`src/rtl/ps2_kbd_pkg.sv`:
```
// Shared types and constants for the PS/2 keyboard event queue.
// Register map offsets are relative to the block's BASE_ADDR.
package ps2_kbd_pkg;

  typedef struct packed {
    logic       ext;
    logic       brk;
    logic [7:0] code;
  } ps2_evt_t;

  localparam logic [7:0] PS2_PREFIX_EXT = 8'hE0;
  localparam logic [7:0] PS2_PREFIX_BRK = 8'hF0;

  localparam logic [31:0] REG_STATUS = 32'd0;
  localparam logic [31:0] REG_DATA   = 32'd4;

  localparam int STAT_NOT_EMPTY = 0;
  localparam int STAT_FULL      = 1;
  localparam int STAT_OVF       = 2;
  localparam int STAT_COUNT_LSB = 8;
  localparam int STAT_COUNT_MSB = 15;

endpackage

```
`src/rtl/ps2_evt_fifo.sv`:
```
// Synchronous FIFO of parsed key events. A pop on a full FIFO frees the
// slot for a same-cycle push; a pop on an empty FIFO is ignored.
module ps2_evt_fifo
  import ps2_kbd_pkg::*;
#(
  parameter int DEPTH = 8,
  localparam int AW = $clog2(DEPTH)
) (
  input  logic          clk,
  input  logic          rst,
  input  logic          push,
  input  logic          pop,
  input  ps2_evt_t      din,
  output ps2_evt_t      dout,
  output logic          full,
  output logic          empty,
  output logic          push_ok,
  output logic [AW:0]   count
);

  localparam logic [AW:0] FULL_CNT = (AW + 1)'(DEPTH);

  ps2_evt_t        mem [DEPTH];
  logic [AW-1:0]   wr_ptr;
  logic [AW-1:0]   rd_ptr;
  logic            pop_ok;

  assign empty   = (count == '0);
  assign full    = (count == FULL_CNT);
  assign pop_ok  = pop & ~empty;
  assign push_ok = push & (~full | pop_ok);
  assign dout    = mem[rd_ptr];

  always_ff @(posedge clk) begin
    if (push_ok) mem[wr_ptr] <= din;
  end

  always_ff @(posedge clk or negedge rst) begin
    if (!rst) begin
      wr_ptr <= '0;
      rd_ptr <= '0;
      count  <= '0;
    end else begin
      if (push_ok) wr_ptr <= wr_ptr + 1'b1;
      if (pop_ok)  rd_ptr <= rd_ptr + 1'b1;
      case ({push_ok, pop_ok})
        2'b10:   count <= count + 1'b1;
        2'b01:   count <= count - 1'b1;
        default: count <= count;
      endcase
    end
  end

endmodule

```
`src/rtl/ps2_key_fifo.sv`:
```
// Memory-mapped PS/2 key-event queue: edge detect, E0/F0 prefix parser and
// STATUS/DATA bus decode. Define PS2_BREAK_FILTER_EN to drop break events.
module ps2_key_fifo
  import ps2_kbd_pkg::*;
#(
  parameter int          DEPTH     = 8,
  parameter logic [31:0] BASE_ADDR = 32'd10
) (
  input  logic        clk,
  input  logic        rst,
  input  logic        kb_valid,
  input  logic [7:0]  kb_code,
  input  logic [31:0] bus_addr,
  input  logic        bus_re,
  input  logic        bus_we,
  input  logic [31:0] bus_wd,
  output logic [31:0] bus_rd,
  output logic        hit,
  output logic        not_empty,
  output logic [7:0]  last_code
);

  localparam int AW = $clog2(DEPTH);

  logic          kv_q;
  logic          ext_p;
  logic          brk_p;
  logic          ovf;
  logic          byte_stb;
  logic          evt_stb;
  logic          push;
  logic          pop;
  logic          push_ok;
  logic          full;
  logic          empty;
  logic          brk_bit;
  logic          sel_status;
  logic          sel_data;
  logic [AW:0]   count;
  ps2_evt_t      evt;
  ps2_evt_t      head;
  logic          unused_bits;

  assign byte_stb   = kb_valid & ~kv_q;
  assign evt_stb    = byte_stb && (kb_code != PS2_PREFIX_EXT) && (kb_code != PS2_PREFIX_BRK);
  assign evt        = '{ext: ext_p, brk: brk_p, code: kb_code};
  assign sel_status = (bus_addr == BASE_ADDR + REG_STATUS);
  assign sel_data   = (bus_addr == BASE_ADDR + REG_DATA);
  assign hit        = sel_status | sel_data;
  assign pop        = sel_data & bus_re;
  assign not_empty  = ~empty;

`ifdef PS2_BREAK_FILTER_EN
  assign push    = evt_stb & ~brk_p;
  assign brk_bit = 1'b0;
`else
  assign push    = evt_stb;
  assign brk_bit = head.brk;
`endif

  assign unused_bits = &{1'b0, bus_wd[31:3], bus_wd[1:0], head.brk};

  ps2_evt_fifo #(.DEPTH(DEPTH)) u_fifo (
    .clk     (clk),
    .rst     (rst),
    .push    (push),
    .pop     (pop),
    .din     (evt),
    .dout    (head),
    .full    (full),
    .empty   (empty),
    .push_ok (push_ok),
    .count   (count)
  );

  // Prefix flags clear on every non-prefix byte, even if the event is dropped
  always_ff @(posedge clk or negedge rst) begin
    if (!rst) begin
      kv_q      <= 1'b0;
      ext_p     <= 1'b0;
      brk_p     <= 1'b0;
      ovf       <= 1'b0;
      last_code <= 8'h00;
    end else begin
      kv_q <= kb_valid;
      if (byte_stb) begin
        if (kb_code == PS2_PREFIX_EXT) begin
          ext_p <= 1'b1;
        end else if (kb_code == PS2_PREFIX_BRK) begin
          brk_p <= 1'b1;
        end else begin
          ext_p <= 1'b0;
          brk_p <= 1'b0;
        end
      end
      if (push_ok) last_code <= kb_code;
      if (push && !push_ok)
        ovf <= 1'b1;
      else if (sel_status && bus_we && bus_wd[STAT_OVF])
        ovf <= 1'b0;
    end
  end

  always_comb begin
    bus_rd = 32'h0;
    if (sel_status) begin
      bus_rd[STAT_NOT_EMPTY]                = ~empty;
      bus_rd[STAT_FULL]                     = full;
      bus_rd[STAT_OVF]                      = ovf;
      bus_rd[STAT_COUNT_MSB:STAT_COUNT_LSB] = 8'(count);
    end else if (sel_data && !empty) begin
      bus_rd = {1'b1, 21'b0, head.ext, brk_bit, head.code};
    end
  end

endmodule

```
`config.mk`:
```
export PLATFORM = ihp-sg13g2
export DESIGN_NAME = ps2_key_fifo
export DESIGN_NICKNAME = d
export VERILOG_FILES = /design/src/rtl/ps2_kbd_pkg.sv /design/src/rtl/ps2_evt_fifo.sv /design/src/rtl/ps2_key_fifo.sv
export SDC_FILE = /design/constraint.sdc
export NUM_CORES = 1
export LEC_CHECK = 0
export ABC_AREA = 1
export BUFFER_PORTS_ARGS = -buffer_cell sg13g2_buf_4
export CELL_PAD_IN_SITES_DETAIL_PLACEMENT = 0
export CELL_PAD_IN_SITES_GLOBAL_PLACEMENT = 1
export CORE_UTILIZATION = 39
export DETAILED_ROUTE_END_ITERATION = 8
export GPL_ROUTABILITY_DRIVEN = 0
export HOLD_SLACK_MARGIN = 0.08
export MAX_ROUTING_LAYER = Metal4
export PLACE_DENSITY_LB_ADDON = 0.1
export SYNTH_ARGS = -nofsm -noshare
export SYNTH_HDL_FRONTEND = slang
export SYNTH_SLANG_ARGS = --single-unit
```
`constraint.sdc`:
```
create_clock -name clk -period 1.61 [get_ports clk]
set_clock_uncertainty 0.2 [all_clocks]
set_input_delay 0.322 -clock clk [delete_from_list [all_inputs] [get_ports clk]]
set_output_delay 0.322 -clock clk [all_outputs]
set_load 0.005 [all_outputs]
```
# Word-level counts from Yosys, hierarchy flattened

Memory sizes are Yosys's and may differ from the RTL's.
Cells that the tools add are included.

Register bits: 22
Bits in latches: 0
Memory bits (writable): 80
Memory bits (read-only): 0
Input bits: 77
Output and inout bits: 42
Logic and storage cells: 59
Memories: 1

Memory list:

| memory     | words | width | read ports | clocked after memory_dff | write ports | line               | source |
|---|---|---|---|---|---|---|---|
| u_fifo.mem | 8     | 10    | 1          | 0                        | 1           | ps2_evt_fifo.sv:23 | `ps2_evt_t mem [DEPTH];` |

Add/subtract/negate cells: 4
$mul: 0
Divide/modulo/power cells: 0
$lt $le $gt $ge: 0
Equality and inequality tests: 10
Shift-type cells: 0
Multiplexer cells: 13
Bitwise operators: 10
Reduce and logical (&&, ||, !) cells: 13

Operators with widths:

| kind                                                                    | number |
|---|---|
| 32-bit by 4-bit equality test with 1-bit output (second input constant) | 2 |
| 32-bit 2-to-1 mux                                                       | 1 |
| 8-bit equality test (second input constant)                             | 2 |
| 16-bit 2-to-1 mux                                                       | 1 |
| 8-bit != test (second input constant)                                   | 2 |
| 8-bit 2-to-1 mux                                                        | 1 |
| 4-bit case mux with 2 select lines                                      | 1 |
| 1-bit 2-to-1 mux                                                        | 7 |
| 3-bit by 1-bit adder with 3-bit output (second input constant)          | 2 |
| 1-bit logical AND                                                       | 6 |
| 5-bit 2-to-1 mux                                                        | 1 |
| 4-bit by 1-bit adder with 4-bit output (second input constant)          | 1 |
| 1-bit bitwise AND                                                       | 4 |
| 4-bit equality test (second input constant)                             | 1 |
| 4-bit logical NOT                                                       | 1 |
| 1-bit NOT                                                               | 4 |
| 2-bit AND reduction                                                     | 2 |
| 2-bit nonzero test                                                      | 2 |
| 4-bit by 1-bit subtractor with 4-bit output (second input constant)     | 1 |
| 3-bit 2-to-1 mux                                                        | 1 |
| 2-bit by 1-bit equality test with 1-bit output (second input constant)  | 1 |
| 2-bit equality test (second input constant)                             | 1 |
| 1-bit logical NOT                                                       | 2 |
| 2-bit != test (second input constant)                                   | 1 |
| 1-bit bitwise OR                                                        | 2 |

# Logic depth before layout (Yosys ltp)

Gate-level depths: netlist of the first run.

Depth in word-level cells: 8
Depth in mapped cells: 15
Gate-level depth less buffers: 12

# By module

From an unflattened synthesis of the first run, not the netlist that was laid out.

Cells, all modules: 575
Area total of the unflattened synthesis: 9245.8 µm²

By module, submodules not included:

| module       | instances | cells each | area an instance (µm²) | seq. area each (µm²) |
|---|---|---|---|---|
| ps2_evt_fifo | 1         | 454        | 7716.2                 | 4409.0 |
| ps2_key_fifo | 1         | 121        | 1529.5                 | 587.9 |

# Worst setup path before layout of the first run

Ideal clock, no wire load.

Path kind: input port to output port
Start point: input bus_addr[18]
End point: output bus_rd[1]
Data arrival time: 1180 ps
Required time: 1088 ps
Path slack: -92 ps
Cell stages on the path: 8
Path buffers: 1
Cell sequence: nor4_1 nand4_1 nor4_1 nand3_1 buf_1 inv_1 nand2_1 o21ai_1

Longest elaborated chain between the ends: 4
Elaborated cells between the ends (all ways): 5
Those cells by class: eq/ne (2); mux (2); reduce/logical (1)

RTL lines:

| element                                         | line                | source |
|---|---|---|
| start: declaration                              | ps2_key_fifo.sv:13  | `input logic [31:0] bus_addr,` |
| 32-bit by 4-bit equality test with 1-bit output | ps2_key_fifo.sv:48  | `assign sel_data = (bus_addr == BASE_ADDR + REG_DATA);` |
| 1-bit logical AND                               | ps2_key_fifo.sv:111 | `end else if (sel_data && !empty) begin` |
| 32-bit 2-to-1 mux                               | ps2_key_fifo.sv:111 |  |
| 3-bit 2-to-1 mux (*)                            | ps2_key_fifo.sv:106 | `if (sel_status) begin` |
| end: declaration                                | ps2_key_fifo.sv:17  | `output logic [31:0] bus_rd,` |

Mark *: on every way between the ends. The rest lies on a longest branch, timed or not.

# Worst setup path in the final report of the first run

Start point: input bus_addr[18]
End point: output bus_rd[3]

Longest elaborated chain between the ends: 4
Elaborated cells between the ends (all ways): 5
Those cells by class: eq/ne (2); mux (2); reduce/logical (1)

RTL lines:

| element                                         | line |
|---|---|
| 32-bit by 4-bit equality test with 1-bit output | ps2_key_fifo.sv:48 |
| 1-bit logical AND                               | ps2_key_fifo.sv:111 |
| 32-bit 2-to-1 mux                               | ps2_key_fifo.sv:111 |
| 5-bit 2-to-1 mux (*)                            | ps2_key_fifo.sv:106 |

Marked as above.

==> results_dict.tcl, run 1 <==
set metrics [dict create \
    status "complete, but fails checks" \
    violations "max-fanout violations, negative setup slack" \
    dr.pass1.iters 4 \
    slew_violations 0 \
    synth_seq_area_share_pct 53.5 \
    end_kind "primary output" \
    worst_setup_path_start_kind "input port" \
    clockRootBuffer "buf_8" \
    start_util_pct 40.1 \
    cts_buffers 17 \
    grt_pass1_wl_um 31800 \
    grt_max_degree 17 \
    whs_path_depth 2 \
    hp-class "flip-flop to flip-flop" \
    dp_hpwl_um 15900 \
    syn_area_um2 9350 \
    fin_ws_ps -297 \
    ios 119 \
    clk_latency_ps 300 \
    final_cell_area_um2 13800 \
    synth_seq_cells 102 \
    nets 946 \
    wl_per_cell_um 23.7 \
    r2r_cells 13 \
    p_leak_nw 699 \
    path_max_fanout 5 \
    wl_um 20800 \
    ir_worst_vdd_mv 16.6 \
    grt_pass1_vias 4866 \
    via_per_inst 5.29 \
    p_per_area_nw_per_um2 667 \
    synth_cells 593 \
    pwr-share-comb_pct 18.2 \
    min_period_ps 1910 \
    drtIter0Drc 201 \
    fp-row-count 40 \
    clockPowerShare_pct 24.8 \
    synth_warnings 1 \
    synth_cell_type_count 32 \
    drive_gt1_share_pct 24.9 \
    diodes 0 \
    placed_area_um2 11800 \
    vias 4636 \
    synthFlopType "dfrbpq_1" \
    drv_fanout 1 \
    avgSynthCellArea_um2 15.8 \
    cp.arrival_ps 1380 \
    die_width_um 190 \
    relSlewSlack_pct 89.7 \
    setup_viol 86 \
    crit_type "input port to primary output" \
    cts_sinks 102 \
    required_ps 1090 \
    synth_top_area_share_pct 53.5 \
    dieArea_um2 36000 \
    worst_pin_slew_ps 259 \
    clock.fmax_mhz 524 \
    synth_common_cells "121 x nand2_1, 102 x dfrbpq_1, 101 x o21ai_1, 41 x nor2_1, 32 x inv_1" \
    ys_top_cells_by_area "dfrbpq_1 53%, o21ai_1 9.8%, nand2_1 9.4%, nor2_1 3.2%, a221oi_1 3.1%" \
    grt_util_all_layers_pct 10.8 \
    yosys.area.top_type "dfrbpq_1" \
    chipHeight_um 190 \
    n_tap_cell 0 \
    grt_overflow 0 \
    antenna_found_initial 0 \
    power.total_mw 9.17 \
    area_delta_synth_final_pct 47.1 \
    fp.coreArea_um2 23300 \
    maxCapViolCount 0 \
    drc 0 \
    cts_buffer_depth 2 \
    seqPwrFrac_pct 57.0 \
    p_int_mw 7.25 \
    ant_nets 0 \
    port_buffers 68 \
    fin_crit_sh_pct 118 \
    p_sw_share_pct 20.9 \
    cts_tree "done" \
    timing.final.hold_violations 0 \
    path_clk_slew_ps 30 \
    synth.most_common_cell "nand2_1" \
    rsz0062_at_grt "yes" \
    p_sw_mw 1.91 \
    htree_levels 4 \
]
sequential cells by signal, summed over array words and instances (netlist names):
register,flops
u_fifo.mem,80
kv_q,1
last_code,8
brk_p,1
ext_p,1
u_fifo.rd_ptr,3
u_fifo.wr_ptr,3
u_fifo.count,4
ovf,1
cells in the final DEF, fill, tap and decap left out, drive strengths merged, types with 4 or more instances in the layout:
cell,n
buf,216
dlygate4sd3,11
nor4,7
tiehi,80
a21o,5
inv,45
mux2,7
nand3,25
dfrbpq,102
nand2,128
and2,4
o21ai,101
nor2,44
a221oi,20
a21oi,11
nor2b,12
nand2b,20
xnor2,7
tielo,19
cell families after synthesis:
logic type      count (synthesis)  share of synthesized area (%)
simple gates                  251                           21.8
compound gates                139                           14.9
flops                         102                           53.5
buf+inv                        85                           7.20
xor+xnor                        7                           1.09
mux                             7                           1.36
other cells                     2                          0.155
worst max-delay path, cell delays in order:
cell and delay, ps:
buf_8 60, nor4_2 140, nand4_1 170, nor4_2 190, nand2_2 100, buf_4 110
a221oi_1 130, buf_4 150
final timing paths:
| kind | endpoint | startpoint | slack (ps) |
|---|---|---|---|
| max in group asynchronous | u_fifo.count[3]$_DFFE_PN0P_ | rst | 590 |
| hold reg to reg | u_fifo.mem[5][4]$_DFFE_PP_ | u_fifo.mem[5][4]$_DFFE_PP_ | 80 |
| setup / recovery | bus_rd[3] | bus_addr[18] | -300 |
| hold / removal | u_fifo.mem[5][4]$_DFFE_PP_ | u_fifo.mem[5][4]$_DFFE_PP_ | 80 |
| min in group asynchronous | last_code[1]$_DFFE_PN0P_ | rst | 400 |
| setup reg to reg | u_fifo.mem[1][7]$_DFFE_PP_ | u_fifo.count[0]$_DFFE_PN0P_ | -80 |
layout make-up:
cell class	instances	area, um^2
Clock buffer	17	749
Timing Repair Buffer	210	3140
Inverter	35	216
Tie cell	99	719
Clock inverter	10	54.4
Sequential cell	102	5000
Multi-Input combinational cell	404	3870
Fill cell	1262	9550
power groups by stage:
stage	registers, mW	clock network (mW)	logic (mW)
floorplan	5.10	0	0.988
global placement	5.20	0	1.36
CTS	5.20	2.31	1.46
detailed placement	5.22	0	1.41
finish	5.23	2.27	1.67
global route	5.31	2.41	1.85
per-layer routing:
metal | routed length, um | track usage [%]
Metal2 | 11700 | 19.5
Metal3 | 8830 | 12.3
Metal4 | 224 | 0
Metal5 | 0 | -
through the flow:
| step | cells | hold WS (ps) | util (%) | worst slack (ps) | setup TNS, ps |
|---|---|---|---|---|---|
| 5_1_grt | 877 | 95.3 | 59.0 | -413 | -16750 |
| 3_3_place_gp | 819 | 75.5 | 50.6 | -324 | -23840 |
| 2_1_floorplan | 690 | 65.4 | - | -36.0 | -1440 |
| 4_1_cts | 869 | 86.0 | 55.9 | -298 | -3420 |
| 6_report | 877 | 82.5 | 59.0 | -297 | -5640 |
| 3_5_place_dp | 819 | 77.0 | 50.6 | -343 | -27860 |
what timing repair did:
item | CTS | global route
hold buffers | 11 | 0
setup endpoints to repair | 22 | 104
endpoints found under the hold margin | 13 | 0
setup buffers | 53 | 12
resized for setup | 26 | 85
pin swaps | 8 | 10
No activity file was read; power rests on OpenSTA's default activity.
==> run 2: changes to the inputs <==
==> constraint.sdc (replaced) <==
create_clock -name clk -period 1.61 [get_ports clk]
set_clock_uncertainty 0.2 [all_clocks]
set_input_delay 0.0805 -clock clk [delete_from_list [all_inputs] [get_ports clk]]
set_output_delay 0.0805 -clock clk [all_outputs]
set_load 0.005 [all_outputs]
==> results_dict.tcl, run 2 (same netlist as run 1, synthesis figures left out) <==
set metrics [dict create \
    status "complete, but fails checks" \
    violations "max-fanout violations" \
    path_clk_slew_ps 30 \
    min_period_ps 1610 \
    drtIter0Drc 225 \
    critPathMaxStageDelay_ps 190 \
    p_sw_mw 1.83 \
    worst_setup_path_start_kind "flip-flop" \
    cts_buffers 17 \
    regToRegSetupSlack_ps 10 \
    end_kind "primary output" \
    chipHeight_um 190 \
    path_max_fanout 8 \
    min_from "u_fifo.mem[0][5]$_DFFE_PP_" \
    cts_tree "done" \
    rsz0062_at_grt "yes" \
    placed_area_um2 11400 \
    area_delta_synth_final_pct 40.3 \
    relSlewSlack_pct 88.2 \
    grt_max_degree 17 \
    ios 119 \
    fin_crit_sh_pct 99.8 \
    seqPwrFrac_pct 57.9 \
    dp_hpwl_um 15700 \
    crit_type "flip-flop to primary output" \
    timing.final.hold_violations 0 \
    post-place-ws_ps -89.6 \
    critical_path.top_delay_family "buffers and inverters" \
    power.total_mw 8.97 \
    drive_gt1_share_pct 19.9 \
    ir_worst_vdd_mv 17.5 \
    fp-row-count 40 \
    post-place-cells 793 \
    layout_common_cells "113 x nand2_1, 101 x o21ai_1, 98 x dfrbpq_1" \
    reg.largest.list "u_fifo.mem (80), last_code (8), u_fifo.count (4)" \
    die_width_um 190 \
    cp_slowest_cell "dfrbpq_1" \
    p_int_mw 7.14 \
    p_leak_nw 727 \
    setup_viol 0 \
    antenna_found_initial 0 \
    p_per_area_nw_per_um2 684 \
    worst_pin_slew_ps 296 \
    slew_violations 0 \
    n_tap_cell 0 \
    ant_nets 0 \
    cts_sinks 102 \
    fp.coreArea_um2 23300 \
    p_sw_share_pct 20.4 \
    post-route-util_pct 56.3 \
    clockPowerShare_pct 25.1 \
    maxCapViolCount 0 \
    tns_ps 0 \
    dieArea_um2 36000 \
    wl_um 20000 \
    largest_register "u_fifo.mem" \
    hp-class "flip-flop to flip-flop" \
    cp-startpoint "u_fifo.count[3]$_DFFE_PN0P_" \
    clk_latency_ps 300 \
    grt_overflow 0 \
    grt_pass1_wl_um 30400 \
    drv_fanout 1 \
    start_util_pct 40.1 \
    hold_ws_ps 83.5 \
    cp.arrival_ps 1330 \
    fin_ws_ps 3.06 \
    htree_levels 4 \
    cp_cell_sequence "inv_2, nand3_1, nand2_1, nor2_2, buf_2, nand2_2, buf_8, buf_1, o21ai_1, buf_4" \
    wl_per_cell_um 23.2 \
    grt_util_all_layers_pct 10.3 \
    clock.fmax_mhz 622 \
    pwr-share-comb_pct 17.0 \
    final_cell_area_um2 13100 \
    nets 932 \
    largest_reg_flops 80 \
    vias 4633 \
    worstReg2RegStart "u_fifo.count[3]$_DFFE_PN0P_" \
    drc 0 \
    dr.pass1.iters 6 \
    stdcell_count 863 \
    via_per_inst 5.37 \
    diodes 0 \
    mostFrequentLayoutCell "nand2_1" \
    cts_buffer_depth 2 \
    path_buf_inv 5 \
    clockRootBuffer "buf_8" \
    required_ps 1330 \
    port_buffers 68 \
    grt_pass1_vias 4751 \
]
run 2: final timing paths:
path / to / cells past startpoint
worst max-delay path: bus_rd[1] / 10
worst min-delay path: u_fifo.mem[0][5]$_DFFE_PP_ / 2
worst max register to register: u_fifo.mem[1][3]$_DFFE_PP_ / 11
worst min register to register: u_fifo.mem[0][5]$_DFFE_PP_ / 2
max in group asynchronous: u_fifo.rd_ptr[1]$_DFFE_PN0P_ / 4
min in group asynchronous: u_fifo.wr_ptr[1]$_DFFE_PN0P_ / 2
run 2: layer usage:
metal | GRT usage (%) | routed length (um) | vias to the layer above
Metal1 | - | - | 2479
Metal2 | 17.8 | 10700 | 2083
Metal3 | 12.4 | 8890 | 71
Metal4 | 0 | 452 | 0
Metal5 | - | 0 | -
run 2: final cells by class:
class	instances	area (um^2)
clock inverter	10	54.4
fill	1278	10200
tie	99	719
sequential	102	5000
clock buffer	17	749
timing repair buffer	196	2610
inverter	35	210
multi-input combinational	404	3760
run 2: power by group through the flow:
stage	combinational [mW]	sequential, mW	clock (mW)
after detailed placement	1.37	5.22	0
after global routing	1.71	5.28	2.37
after CTS	1.41	5.19	2.29
after floorplan	0.986	5.10	0
final	1.52	5.20	2.25
after global placement	1.32	5.19	0
run 2: worst reg2reg max path: stages (launching register included):
cell and delay (ps):
dfrbpq_1 190, inv_2 40, nand3_1 70, nand2_1 80, nor2_2 70, nand3_1 130
nand2_2 70, nand2_2 110, nor2_2 150, nand2_2 150, buf_4 130, o21ai_1 90
run 2: repair_timing:
action,4_1_cts,5_1_grt
setup buffers,3,30
resized for setup,16,60
pin swaps,4,26
hold buffers,16,0
gates cloned,0,0
endpoints found under the setup margin,20,98
endpoints found under the hold margin,91,0
==> run 3: changes to the inputs <==
--- a/config.mk
+++ b/config.mk
@@ -11,10 +11,10 @@
 export CELL_PAD_IN_SITES_GLOBAL_PLACEMENT = 1
 export CORE_UTILIZATION = 39
 export DETAILED_ROUTE_END_ITERATION = 8
-export GPL_ROUTABILITY_DRIVEN = 0
 export HOLD_SLACK_MARGIN = 0.08
 export MAX_ROUTING_LAYER = Metal4
 export PLACE_DENSITY_LB_ADDON = 0.1
+export RECOVER_POWER = 50
 export SYNTH_ARGS = -nofsm -noshare
 export SYNTH_HDL_FRONTEND = slang
 export SYNTH_SLANG_ARGS = --single-unit
==> results_dict.tcl, run 3 (same netlist as run 1, synthesis figures left out) <==
set metrics [dict create \
    fp-row-count 40 \
    hold_end "u_fifo.mem[0][5]$_DFFE_PP_" \
    path_buf_inv 5 \
    clk_latency_ps 300 \
    critPathMaxStageDelay_ps 190 \
    drive_gt1_share_pct 18.7 \
    mostFrequentLayoutCell "nand2_1" \
    vias 4627 \
    drtIter0Drc 224 \
    dp_hpwl_um 15700 \
    cts_buffers 17 \
    area_delta_synth_final_pct 40.2 \
    grt_util_all_layers_pct 10.3 \
    metal4RoutedLength_um 421 \
    critical_path.top_delay_family "buffers and inverters" \
    rsz0062_at_grt "yes" \
    status "complete, but fails checks" \
    clock.fmax_mhz 621 \
    timing.final.hold_violations 0 \
    maxCapViolCount 0 \
    cts_sinks 102 \
    grt_max_degree 17 \
    clockRootBuffer "buf_8" \
    dr.pass1.iters 4 \
    die_width_um 190 \
    min_period_ps 1610 \
    worst_setup_path_start_kind "flip-flop" \
    end_kind "primary output" \
    fp.coreArea_um2 23300 \
    r2r_cells 11 \
    violations "max-fanout violations" \
    wl_metal2_um 10700 \
    port_buffers 68 \
    p_per_area_nw_per_um2 684 \
    regToRegSetupSlack_ps 10 \
    path_max_fanout 8 \
    relSlewSlack_pct 87.8 \
    setup_viol 0 \
    dieArea_um2 36000 \
    grt_overflow 0 \
    required_ps 1330 \
    fin_crit_sh_pct 100 \
    r2r-end "u_fifo.mem[1][3]$_DFFE_PP_" \
    dr_wl_metal3_um 8940 \
    largest_reg_flops 80 \
    cp_cell_sequence "inv_2, nand3_1, nand2_1, nor2_2, buf_2, nand2_2, buf_8, buf_1, o21ai_1, buf_4" \
    wl_um 20100 \
    largest_register "u_fifo.mem" \
    chipHeight_um 190 \
    wl_per_cell_um 23.3 \
    nets 932 \
    ios 119 \
    p_leak_nw 726 \
    slew_violations 0 \
    stdcell_count 863 \
    ir_worst_vdd_mv 17.5 \
    cts_buffer_depth 2 \
    post-place-ws_ps -89.6 \
    power.total_mw 8.96 \
    fin_ws_ps 0.525 \
    grt_pass1_wl_um 30400 \
    whs_path_depth 2 \
    cts_tree "done" \
    layout_common_cells "113 x nand2_1, 101 x o21ai_1, 98 x dfrbpq_1" \
    gp_congestion 0.647 \
    drc 0 \
    ant_nets 0 \
    cp_slowest_cell "dfrbpq_1" \
    worst_pin_slew_ps 305 \
    reg.largest.list "u_fifo.mem (80), last_code (8), u_fifo.count (4)" \
    fillers 1279 \
    htree_levels 4 \
    diodes 0 \
    cp.arrival_ps 1330 \
    n_tap_cell 0 \
    path_clk_slew_ps 30 \
    hp-class "flip-flop to flip-flop" \
    worstReg2RegStart "u_fifo.count[3]$_DFFE_PN0P_" \
    grt_pass1_vias 4751 \
    start_util_pct 40.1 \
    via_per_inst 5.36 \
    post-place-cells 793 \
    crit_type "flip-flop to primary output" \
    drv_fanout 1 \
    antenna_found_initial 0 \
    min_from "u_fifo.mem[0][5]$_DFFE_PP_" \
]
run 3: cell count changes in the layout (fill, tap and decap cells not counted), sizes merged:
| cell | delta |
|---|---|
| buf | -10 |
| dlygate4sd2 | +10 |
run 3: final cells by class:
| class | instances | area, um^2 | area share, % |
|---|---|---|---|
| inverters | 35 | 210 | 1.61 |
| multi-input cells | 404 | 3760 | 28.7 |
| clock inverters | 10 | 54.4 | 0.415 |
| tie cells | 99 | 719 | 5.48 |
| repair buffers | 196 | 2610 | 19.9 |
| clock buffers | 17 | 749 | 5.72 |
| flip-flops and latches | 102 | 5000 | 38.2 |
run 3: worst min-delay path, cell delays in order, from the launching register on:
cell and delay, ps:
dfrbpq_1 180, nand2_2 40, o21ai_1 30
run 3: how the worst max path moves through the flow:
| stage | from | to | slack, ps | cells past startpoint |
|---|---|---|---|---|
| 2_1_floorplan | u_fifo.count[2]$_DFFE_PN0P_ | u_fifo.mem[3][4]$_DFFE_PP_ | 120 | 13 |
| 3_3_place_gp | bus_addr[22] | u_fifo.mem[2][6]$_DFFE_PP_ | -60 | 13 |
| 3_5_place_dp | bus_addr[19] | u_fifo.mem[2][8]$_DFFE_PP_ | -90 | 13 |
| 4_1_cts | u_fifo.rd_ptr[0]$_DFFE_PN0P_ | bus_rd[8] | -30 | 7 |
| 5_1_grt | u_fifo.count[3]$_DFFE_PN0P_ | bus_rd[7] | -120 | 9 |
| 6_report | u_fifo.count[3]$_DFFE_PN0P_ | bus_rd[1] | 0.5 | 10 |
run 3: report_power, final:
part	switching, mW	internal [mW]
logic	0.731	0.784
registers	0.356	4.84
clock network	0.744	1.51
run 3: what timing repair did:
item / CTS / global route
resized for setup: 16 / 60
setup buffers: 3 / 30
hold buffers: 16 / 0
endpoints found under the setup margin: 20 / 98
pin swaps: 4 / 26
endpoints found under the hold margin: 91 / 0
run 3: layer usage:
metal | up-vias | part of all wire (%) | GRT usage (%)
Metal5 | - | 0 | -
Metal1 | 2478 | - | -
Metal4 | 0 | 2.1 | 0
Metal2 | 2085 | 53 | 17.8
Metal3 | 64 | 44 | 12.4
run 3: metrics by stage:
stage	hold WS [ps]	utilization (%)	TNS (ps)	instance area, um^2
floorplan	-87.3	-	0	10100
global placement	-22.7	48.8	-688	11400
detailed placement	-20.8	48.8	-1470	11400
CTS	88.4	53.7	-76.2	12500
global route	93.9	56.3	-4340	13100
finish	83.5	56.3	0	13100
